==> config.mk <==
export PLATFORM = ihp-sg13g2
export DESIGN_NAME = shift_unit_arbiter
export DESIGN_NICKNAME = d
export VERILOG_FILES = /design/src/rtl/shift_unit_arbiter.sv
export SDC_FILE = /design/constraint.sdc
export NUM_CORES = 1
export LEC_CHECK = 0
export BUFFER_PORTS_ARGS = -buffer_cell sg13g2_buf_2
export CAP_MARGIN = 30
export CORE_MARGIN = 20
export CORE_UTILIZATION = 30
export CTS_CLUSTER_SIZE = 4
export DETAILED_ROUTE_END_ITERATION = 10
export GPL_TIMING_DRIVEN = 1
export PLACE_DENSITY = 0.57
export REMOVE_ABC_BUFFERS = 1
export SLEW_MARGIN = 30
export SYNTH_ARGS = -nofsm -noshare
export SYNTH_HDL_FRONTEND = slang
export SYNTH_SLANG_ARGS = --single-unit
==> constraint.sdc <==
create_clock -name clk -period 2.6 [get_ports clk]
set_input_delay 0.26 -clock clk [delete_from_list [all_inputs] [get_ports clk]]
set_output_delay 0.26 -clock clk [all_outputs]
set_load 0.005 [all_outputs]
==> src/rtl/shift_unit_arbiter.sv <==
// Round-robin sequencer sharing one left and one right 16-bit shifter between two requesters.
// Optional circular rotate is built in when SHIFT_ARB_ROTATE_EN is defined.
module shift_unit_arbiter #(
    parameter int WIDTH = 16,
    parameter int AMT_W = 4
) (
    input  logic             clk,
    input  logic             rst,
    input  logic             req0_valid,
    output logic             req0_ready,
    input  logic [WIDTH-1:0] req0_data,
    input  logic [AMT_W-1:0] req0_amt,
    input  logic             req0_dir,
`ifdef SHIFT_ARB_ROTATE_EN
    input  logic             req0_rot,
`endif
    input  logic             req1_valid,
    output logic             req1_ready,
    input  logic [WIDTH-1:0] req1_data,
    input  logic [AMT_W-1:0] req1_amt,
    input  logic             req1_dir,
`ifdef SHIFT_ARB_ROTATE_EN
    input  logic             req1_rot,
`endif
    output logic             rsp_valid,
    input  logic             rsp_ready,
    output logic [WIDTH-1:0] rsp_data,
    output logic             rsp_id,
    output logic             sh_clk_en,
    output logic             busy
);

    typedef enum logic [1:0] {
        S_IDLE = 2'd0,
        S_EXEC = 2'd1,
        S_RESP = 2'd2
    } state_t;

    state_t           r_state;
    logic             r_lg;
    logic             r_busy;
    logic             r_rsp_valid;
    logic [WIDTH-1:0] r_rsp_data;
    logic             r_rsp_id;

    logic [WIDTH-1:0] r_op_data_p0;
    logic [AMT_W-1:0] r_op_amt_p0;
    logic             r_op_dir_p0;
    logic             r_op_id_p0;
`ifdef SHIFT_ARB_ROTATE_EN
    logic             r_op_rot_p0;
`endif

    logic             w_grant;
    logic             w_idle;
    logic             w_ready0;
    logic             w_ready1;
    logic             w_accept;
    logic [WIDTH-1:0] w_sel_data;
    logic [AMT_W-1:0] w_sel_amt;
    logic             w_sel_dir;
`ifdef SHIFT_ARB_ROTATE_EN
    logic             w_sel_rot;
`endif
    logic [WIDTH-1:0] w_shl_p1;
    logic [WIDTH-1:0] w_shr_p1;
    logic [WIDTH-1:0] w_result_p1;

    // Logical shifters; with rotate enabled the bits shifted out re-enter at the far end.
    // A complementary shift of WIDTH (amt=0) yields zero, so amt=0 passes the operand through.
`ifdef SHIFT_ARB_ROTATE_EN
    function automatic logic [WIDTH-1:0] f_shl(input logic [WIDTH-1:0] d,
                                               input logic [AMT_W-1:0] amt,
                                               input logic rot);
        logic [AMT_W:0]   inv;
        logic [WIDTH-1:0] res;
        inv = (AMT_W+1)'(WIDTH) - {1'b0, amt};
        res = d << amt;
        if (rot)
            res = res | (d >> inv);
        return res;
    endfunction

    function automatic logic [WIDTH-1:0] f_shr(input logic [WIDTH-1:0] d,
                                               input logic [AMT_W-1:0] amt,
                                               input logic rot);
        logic [AMT_W:0]   inv;
        logic [WIDTH-1:0] res;
        inv = (AMT_W+1)'(WIDTH) - {1'b0, amt};
        res = d >> amt;
        if (rot)
            res = res | (d << inv);
        return res;
    endfunction
`else
    function automatic logic [WIDTH-1:0] f_shl(input logic [WIDTH-1:0] d,
                                               input logic [AMT_W-1:0] amt);
        return d << amt;
    endfunction

    function automatic logic [WIDTH-1:0] f_shr(input logic [WIDTH-1:0] d,
                                               input logic [AMT_W-1:0] amt);
        return d >> amt;
    endfunction
`endif

    // Grant favours the requester that did not win last time when both are pending.
    always_comb begin
        w_idle     = (r_state == S_IDLE);
        w_grant    = (req0_valid & req1_valid) ? ~r_lg : req1_valid;
        w_ready0   = w_idle & ~w_grant & req0_valid;
        w_ready1   = w_idle &  w_grant & req1_valid;
        w_accept   = w_ready0 | w_ready1;
        w_sel_data = w_grant ? req1_data : req0_data;
        w_sel_amt  = w_grant ? req1_amt  : req0_amt;
        w_sel_dir  = w_grant ? req1_dir  : req0_dir;
`ifdef SHIFT_ARB_ROTATE_EN
        w_sel_rot  = w_grant ? req1_rot  : req0_rot;
`endif
    end

    // p0: operand register, loaded only on accept
    always_ff @(posedge clk) begin
        if (w_accept) begin
            r_op_data_p0 <= w_sel_data;
            r_op_amt_p0  <= w_sel_amt;
            r_op_dir_p0  <= w_sel_dir;
            r_op_id_p0   <= w_grant;
`ifdef SHIFT_ARB_ROTATE_EN
            r_op_rot_p0  <= w_sel_rot;
`endif
        end
    end

    // p1: both shifters see the registered operand, direction picks one
    always_comb begin
`ifdef SHIFT_ARB_ROTATE_EN
        w_shl_p1 = f_shl(r_op_data_p0, r_op_amt_p0, r_op_rot_p0);
        w_shr_p1 = f_shr(r_op_data_p0, r_op_amt_p0, r_op_rot_p0);
`else
        w_shl_p1 = f_shl(r_op_data_p0, r_op_amt_p0);
        w_shr_p1 = f_shr(r_op_data_p0, r_op_amt_p0);
`endif
        w_result_p1 = r_op_dir_p0 ? w_shr_p1 : w_shl_p1;
    end

    always_ff @(posedge clk or posedge rst) begin
        if (rst) begin
            r_state     <= S_IDLE;
            r_lg        <= 1'b1;
            r_busy      <= 1'b0;
            r_rsp_valid <= 1'b0;
            r_rsp_data  <= '0;
            r_rsp_id    <= 1'b0;
        end else begin
            case (r_state)
                S_IDLE: begin
                    if (w_accept) begin
                        r_lg    <= w_grant;
                        r_busy  <= 1'b1;
                        r_state <= S_EXEC;
                    end
                end
                S_EXEC: begin
                    r_rsp_data  <= w_result_p1;
                    r_rsp_id    <= r_op_id_p0;
                    r_rsp_valid <= 1'b1;
                    r_state     <= S_RESP;
                end
                S_RESP: begin
                    if (rsp_ready) begin
                        r_rsp_valid <= 1'b0;
                        r_busy      <= 1'b0;
                        r_state     <= S_IDLE;
                    end
                end
                default: begin
                    r_rsp_valid <= 1'b0;
                    r_busy      <= 1'b0;
                    r_state     <= S_IDLE;
                end
            endcase
        end
    end

    assign req0_ready = w_ready0;
    assign req1_ready = w_ready1;
    assign sh_clk_en  = w_accept | (r_state == S_EXEC);
    assign busy       = r_busy;
    assign rsp_valid  = r_rsp_valid;
    assign rsp_data   = r_rsp_data;
    assign rsp_id     = r_rsp_id;

endmodule
==> results of run 1 <==
-- cells by family (layout without fill, tap and decap cells) --
kind of cell	after synthesis	after routing	share of synthesized area, %
AO/OA/AOI/OAI	101	101	16.26
AND/OR/NAND/NOR	111	111	14.28
flip-flops	44	44	33.80
other	1	22	0.1138
multiplexers	67	67	24.73
buffers and inverters	65	151	10.81
-- worst reg2reg max path, delay by kind of cell (launching register included) --
kind | cells | stage delay (ns)
compound gates | 2 | 0.15
buf+inv | 3 | 0.60
mux | 2 | 0.38
flops | 1 | 0.21
simple gates | 1 | 0.08
-- cells in the final DEF, fill, tap and decap left out, drive strengths merged --
| cell | count |
|---|---|
| tiehi | 22 |
| nand2 | 48 |
| a21o | 4 |
| a221oi | 11 |
| a22oi | 23 |
| nand3b | 1 |
| mux2 | 49 |
| nand3 | 8 |
| o21ai | 33 |
| a21oi | 30 |
| nand4 | 1 |
| nor2b | 8 |
| and2 | 22 |
| inv | 25 |
| nand2b | 4 |
| buf | 126 |
| mux4 | 18 |
| nor2 | 18 |
| nor3 | 1 |
| dfrbpq | 44 |
-- layout make-up --
cell class	count	area [sq um]	share of cell area (%)
Clock buffer	9	212.3	2.961
Clock inverter	4	21.77	0.3036
Inverter	21	121.6	1.695
Multi-Input combinational cell	279	3525	49.17
Sequential cell	44	2156	30.06
Tie cell	22	159.7	2.227
Timing Repair Buffer	117	974.3	13.59
-- layer usage --
layer   wire length [um]  vias to the layer above  part of all wire (%)  track usage (%)
Metal5                 0                        -                     0                0
Metal4               483                        0                   3.5                0
Metal3              6273                       85                    45            8.947
Metal2              7229                     1412                    52            13.98
Metal1                 -                     1620                     -                -
-- registers in the layout, indices dropped and copies added (netlist names) --
| register | cells |
|---|---|
| rsp_data | 16 |
| r_op_id_p0 | 1 |
| busy | 1 |
| r_op_data_p0 | 16 |
| r_lg | 1 |
| rsp_valid | 1 |
| rsp_id | 1 |
| r_state | 2 |
| r_op_amt_p0 | 4 |
| r_op_dir_p0 | 1 |
-- power groups by stage --
stage	logic, mW	clock network (mW)	registers, mW
3_3_place_gp	2.28	0	1.57
2_1_floorplan	1.50	0	1.71
3_5_place_dp	2.32	0	1.58
4_1_cts	2.32	0.455	1.57
6_report	2.32	0.444	1.57
5_1_grt	2.53	0.481	1.61
-- worst min-delay path by stage --
stage,start,endpoint,slack [ns],cells past startpoint
after floorplan,r_lg,r_lg,0.27,1
after global placement,r_op_data_p0[6],r_op_data_p0[6],0.27,2
after detailed placement,r_op_data_p0[10],r_op_data_p0[10],0.27,2
after CTS,req0_data[0],r_op_data_p0[0],0.28,3
after global routing,r_op_data_p0[10],r_op_data_p0[10],0.29,2
final,r_op_data_p0[10],r_op_data_p0[10],0.28,2
==> results.ini, run 1 <==
[timing]
report.final.slew_viol_count = 0
hold_ws_ns = 0.2815
final.period_utilization_pct = 59.97
finalCriticalPeriod_ns = 1.559
slew_headroom_pct = 83.82
rsz0062_at_grt = false
fin_skew_ns = 0.004450
setup_viol = 0
setup_ws_ns = 1.041
tightestPinTransition_ns = 0.4057
drv_fanout = 0
tns_ns = 0
hold_viol_final = 0
fmax_mhz = 641.3

[worst_setup_path]
r2r-start = r_op_amt_p0[1]
worst_r2r_path_depth = 8
worstPathRequired_ns = 2.65
crit_arrival_ns = 1.61
critical_path_class = flip-flop to flip-flop
endpoint_kind = flip-flop
path_depth = 8
worst-r2r-setup-slack_ns = 1.04
cp_max_fo = 7
cp-startpoint = r_op_amt_p0[1]
path_cells = buf_1 > buf_1 > buf_1 > mux2_1 > mux2_1 > a22oi_1 > nand2b_1 > a22oi_1
endpoint = rsp_data[6]
cp_top_family = buffers and inverters
r2r-end = rsp_data[6]
start_kind = flip-flop
max_stage_delay_ns = 0.21
crit_slowest_cell = dfrbpq_1
cpMostUsedCell = buf_1
crit_buf_inv = 3

[placed_design]
placement.cell_area_sq_mm = 0.006936
dp_cells = 483
dp_slack_ns = 1.082
port_buffers = 68
gp_congestion = 0.5109
place_hpwl_mm = 11.47

[power]
pwr-share-seq_pct = 36.2
peakVddDrop_mv = 5.234
totalPowerFinal_mw = 4.327
clkPwrFrac_pct = 10.3
internal-power_mw = 2.786
powerDensity_mw_per_mm2 = 603.4
p_leak_nw = 849.5
combPwrFrac_pct = 53.5
netSwitchingFraction_pct = 35.60
power_switching_mw = 1.540

[floorplanning]
die_width_um = 185.8
row_count = 37
fp.coreArea_sq_mm = 0.02034
floorplan.initialDensity_pct = 31.35
num_io_pins = 69
num_tap_cells = 0
dieArea_sq_mm = 0.03452
die_h_um = 185.8

[yosys]
avgSynthCellArea_sq_um = 16.39
ys_warn_count = 1
synth_common_cells = mux2_1, nand2_1, dfrbpq_1, o21ai_1, a21oi_1
ys_ff_latch = 44
ys_seq_area_share_pct = 33.80
synth.top_cell.area_share_pct = 33.80
synth_ff_type = dfrbpq_1
synth_area_leader_cell = dfrbpq_1
synth_cells = 389
synth_most_common_cell = mux2_1
synth_cell_types = 29
netlist_top_cells_area = dfrbpq_1, mux2_1, mux4_1, nand2_1, o21ai_1
synth_area_sq_mm = 0.006378

[cts]
clockBufferDepth = 2
clkSinkCount = 44
cts_setup_buffers = 0
root_buffer = buf_8
clock_latency_ns = 0.18
tritoncts = done
numCtsBuffers = 9
cts_htree_levels = 3
path_clk_slew_ns = 0.03
hold_buffers = 0
ctsResizeCount = 0

[run_status]
status = finished, final reports clean

[final_layout]
fillerInstances = 1367
fin_area_sq_mm = 0.007171
antenna_cells = 0
syn2layout_area_growth_pct = 12.43
final_cell_count_no_fill = 496
drive_above_1_share_pct = 17.74
nets = 541
post-route-util_pct = 35.25

[routing]
drc = 0
via_per_inst = 6.284
firstDrtPassIters = 4
drtAntennaViolNets = 0
num_vias = 3117
first_iter_violations = 184
wl_per_cell_um = 28.20
routed_wl_mm = 13.99

[global_route]
grt_max_degree = 9
grt-ovfl-total = 0
grt_antenna_before_repair = 0
grt_pass1_wl_mm = 21.75
grt_pass1_vias = 3251
track_usage_pct = 5.591

[run]
maxCapViolations = 0

[min_path]
hold_class = flip-flop to flip-flop

Power figures use the tool's default switching activity.
==> inputs of run 2 (changes only) <==
clock period = 1.6 ns   (was 2.6 ns; I/O delays follow)
==> results.ini, run 2 (same netlist as run 1, synthesis figures left out) <==
[cts]
path_clk_slew_ns = 0.03
clock_latency_ns = 0.17
numCtsBuffers = 9
tritoncts = done
cts_htree_levels = 3
root_buffer = buf_8
hold_buffers = 0
clockBufferDepth = 2
ctsResizeCount = 0
cts_setup_buffers = 0
clkSinkCount = 44

[timing]
drv_fanout = 0
report.final.slew_viol_count = 0
tns_ns = 0
fin_skew_ns = 0.002911
rsz0062_at_grt = false
fmax_mhz = 747.2
slew_headroom_pct = 79.80
final.period_utilization_pct = 83.64
finalCriticalPeriod_ns = 1.338
hold_viol_final = 0
setup_viol = 0
tightestPinTransition_ns = 0.5065

[floorplanning]
row_count = 37
die_h_um = 185.8
dieArea_sq_mm = 0.03452
num_tap_cells = 0
fp.coreArea_sq_mm = 0.02034
num_io_pins = 69
die_width_um = 185.8
floorplan.initialDensity_pct = 31.35

[placed_design]
gp_congestion = 0.5141
placement.cell_area_sq_mm = 0.007033
port_buffers = 68
dp_cells = 491
place_hpwl_mm = 11.38

[min_path]
hold_class = input port to flip-flop

[worst_setup_path]
crit_buf_inv = 1
crit_slowest_cell = mux4_1
cpMostUsedCell = o21ai_1
start_kind = flip-flop
cp_max_fo = 8
worst-r2r-setup-slack_ns = 0.26
endpoint_kind = flip-flop
max_stage_delay_ns = 0.28
critical_path_class = flip-flop to flip-flop
crit_arrival_ns = 1.40
worstPathRequired_ns = 1.66
path_cells = buf_2 > mux4_1 > mux2_1 > o21ai_1 > o21ai_1 > nor2b_1
cp_top_family = multiplexers

[power]
peakVddDrop_mv = 7.375
p_leak_nw = 849.4
totalPowerFinal_mw = 7.056
powerDensity_mw_per_mm2 = 971.1

[routing]
wl_per_cell_um = 27.38
first_iter_violations = 205
num_vias = 3079
routed_wl_mm = 13.80
via_per_inst = 6.109
drc = 0
drtAntennaViolNets = 0
firstDrtPassIters = 4

[run_status]
status = finished, final reports clean

[final_layout]
fin_area_sq_mm = 0.007267
antenna_cells = 0
drive_above_1_share_pct = 18.45
layout_common_cells = buf_2, buf_1, mux2_1, nand2_1, dfrbpq_1
post-route-util_pct = 35.72
final_common_cell = buf_2
syn2layout_area_growth_pct = 13.94
nets = 549
final_cell_count_no_fill = 504

[run]
maxCapViolations = 0

[global_route]
grt_antenna_before_repair = 0
grt-ovfl-total = 0
grt_pass1_wl_mm = 21.47
grt_max_degree = 9
grt_pass1_vias = 3371
track_usage_pct = 5.444

==> run 2: worst paths after layout <==
check	startpoint	endpoint	cells after the start
hold reg to reg	r_op_data_p0[5]	r_op_data_p0[5]	2
max in group asynchronous	rst	rsp_data[4]	4
hold / removal	req0_data[15]	r_op_data_p0[15]	3
setup reg to reg	r_op_amt_p0[2]	rsp_data[0]	6
min in group asynchronous	rst	rsp_id	2
setup / recovery	r_op_amt_p0[2]	rsp_data[0]	6
==> run 2: area by class of cell <==
class | instances | area, sq um
fill | 1337 | 13070
multi-input combinational | 279 | 3525
sequential | 44 | 2156
timing repair buffer | 125 | 1071
clock buffer | 9 | 212.3
tie | 22 | 159.7
inverter | 21 | 121.6
clock inverter | 4 | 21.77
==> run 2: metrics by stage <==
stage | setup slack [ns] | hold slack, ns
3_3_place_gp | 0.3024 | 0.2694
5_1_grt | 0.1695 | 0.1956
2_1_floorplan | -0.07355 | 0.2671
4_1_cts | 0.2766 | 0.1887
3_5_place_dp | 0.2845 | 0.2757
6_report | 0.2618 | 0.1990
==> run 2: worst register-to-register path, stage delays in order (launching register included) <==
cell      delay, ns
dfrbpq_1       0.27
buf_2          0.23
mux4_1         0.29
mux2_1         0.18
o21ai_1        0.11
o21ai_1        0.07
nor2b_1        0.08
==> run 2: where the power goes <==
group          internal, mW  switching (mW)  total, mW
combinational          1.90            1.85       3.75
sequential             2.26           0.340       2.60
clock                 0.421           0.286      0.707
total                  4.58            2.48       7.06
==> run 2: per-layer routing <==
layer / routed length (um) / global-route usage [%]
Metal4: 496 / 0.1576
Metal3: 6329 / 9.069
Metal5: 0 / 0
Metal2: 6975 / 12.99
==> inputs of run 3 (changes only) <==
PLACE_DENSITY = 0.58   (was 0.57)
clock period = 1.1 ns   (was 1.6 ns; I/O delays follow)
==> results.ini, run 3 (same netlist as run 1, synthesis figures left out) <==
[worst_setup_path]
r2r-end = rsp_data[3]
path_cells = buf_8 > buf_1 > mux2_1 > mux4_1 > a22oi_1 > a22oi_1
start_kind = flip-flop
path_depth = 6
max_stage_delay_ns = 0.23
crit_slowest_cell = dfrbpq_2
cpMostUsedCell = a22oi_1
worstPathRequired_ns = 1.15
cp_max_fo = 7
crit_arrival_ns = 1.18
worst-r2r-setup-slack_ns = -0.03
worst_r2r_path_depth = 6
critical_path_class = flip-flop to flip-flop
crit_buf_inv = 2
r2r-start = r_op_amt_p0[1]
cp_top_family = multiplexers
endpoint_kind = flip-flop

[placed_design]
placement.cell_area_sq_mm = 0.007461
port_buffers = 68
dp_slack_ns = -0.05993
gp_congestion = 0.5137
place_hpwl_mm = 11.91
dp_cells = 525

[power]
combPwrFrac_pct = 56.9
powerDensity_mw_per_mm2 = 1423
clkPwrFrac_pct = 9.2
pwr-share-seq_pct = 33.9
internal-power_mw = 7.343
netSwitchingFraction_pct = 34.66
power_switching_mw = 3.895
peakVddDrop_mv = 11.49
p_leak_nw = 824.0
totalPowerFinal_mw = 11.24

[min_path]
hold_class = input port to flip-flop
hold_end = r_op_data_p0[6]
hp-start = req0_data[6]
worstHoldPathCells = 3

[timing]
setup_viol = 3
finalCriticalPeriod_ns = 1.135
tns_ns = -0.05992
fmax_mhz = 881.4
report.final.slew_viol_count = 0
hold_ws_ns = 0.1451
hold_viol_final = 0
slew_headroom_pct = 87.59
setup_ws_ns = -0.03457
fin_skew_ns = 0.002863
final.period_utilization_pct = 103.1
rsz0062_at_grt = true
drv_fanout = 0
tightestPinTransition_ns = 0.3112

[floorplanning]
floorplan.initialDensity_pct = 31.35
die_h_um = 185.8
row_count = 37
num_io_pins = 69
num_tap_cells = 0
fp.coreArea_sq_mm = 0.02034
die_width_um = 185.8
dieArea_sq_mm = 0.03452

[routing]
routed_wl_mm = 14.62
num_vias = 3322
drtAntennaViolNets = 0
drc = 0
first_iter_violations = 154
firstDrtPassIters = 4
wl_per_cell_um = 26.64
via_per_inst = 6.051

[global_route]
grt_antenna_before_repair = 0
metal4_usage_pct = 0.06568
grt_max_degree = 9
metal3_usage_pct = 9.373
grt_pass1_vias = 3469
busiest_layer = Metal2
grt_pass1_wl_mm = 22.51
track_usage_pct = 5.801
grt-ovfl-total = 0
grt.metal2_usage_pct = 14.32

[final_layout]
multiInputGateArea_sq_mm = 0.003547
ff_latch_area_sq_mm = 0.002161
antenna_cells = 0
layout_common_cells = buf_2, buf_1, nand2_1, mux2_1, dfrbpq_1
fin_area_sq_mm = 0.007896
nets = 594
final_cell_count_no_fill = 549
drive_above_1_share_pct = 24.95
final_common_cell = buf_2
post-route-util_pct = 38.82
fillerInstances = 1298
syn2layout_area_growth_pct = 23.81

[cts]
path_clk_slew_ns = 0.03
clockBufferDepth = 2
cts_htree_levels = 3
root_buffer = buf_8
tritoncts = done
clock_latency_ns = 0.18
hold_buffers = 0
numCtsBuffers = 9
clkSinkCount = 44

[run_status]
status = finished with violations
violations = setup timing

[run]
maxCapViolations = 0

## run 3: changes by cell type in the layout (fill, tap and decap cells not counted), moves of 2 or more
cell,delta
buf_1,+11
mux2_1,-3
buf_2,+19
buf_8,+10
dfrbpq_2,+3
mux2_2,+3
nor2_1,-2
dfrbpq_1,-3
nor2_2,+2
buf_4,+4
## run 3: worst max-delay path by stage
stage,startpoint,endpoint,slack (ns)
after CTS,r_op_amt_p0[1],rsp_data[15],-0.005
after global placement,r_op_amt_p0[1],rsp_data[15],-0.06
after detailed placement,r_op_amt_p0[1],rsp_data[15],-0.06
after floorplan,r_op_amt_p0[1],rsp_data[5],-0.57
final,r_op_amt_p0[1],rsp_data[3],-0.03
after global routing,r_op_amt_p0[1],rsp_data[15],-0.09
## run 3: power groups by stage
stage          combinational (mW)  sequential, mW  clock [mW]
2_1_floorplan                3.55            4.05           0
5_1_grt                      6.93            3.89        1.14
3_3_place_gp                 5.97            3.79           0
6_report                     6.39            3.81        1.04
4_1_cts                      6.18            3.82        1.07
3_5_place_dp                 6.06            3.81           0
## run 3: tightest hold or removal path, cell delays in order
cell	delay (ns)
buf_2	0.06
a21oi_1	0.07
o21ai_1	0.05
## run 3: what timing repair did
action                                  4_1_cts  5_1_grt
pin swaps                                     5       13
gates resized for setup                      14       10
endpoints found under the setup margin       14       17
setup buffers                                 2        9
## run 3: final cells by class
cell class / count / share of cell area, %
Multi-Input combinational cell: 279 / 44.92
Sequential cell: 44 / 27.37
Timing Repair Buffer: 170 / 21.05
Clock buffer: 9 / 2.688
Tie cell: 22 / 2.022
Inverter: 21 / 1.677
Clock inverter: 4 / 0.2757
## run 3: layer usage
metal   wire [um]  up-vias  part of all wire [%]
Metal5         28        -                  0.19
Metal4        421        3                   2.9
Metal3       6585       83                    45
Metal2       7588     1501                    52
Metal1          -     1735                     -
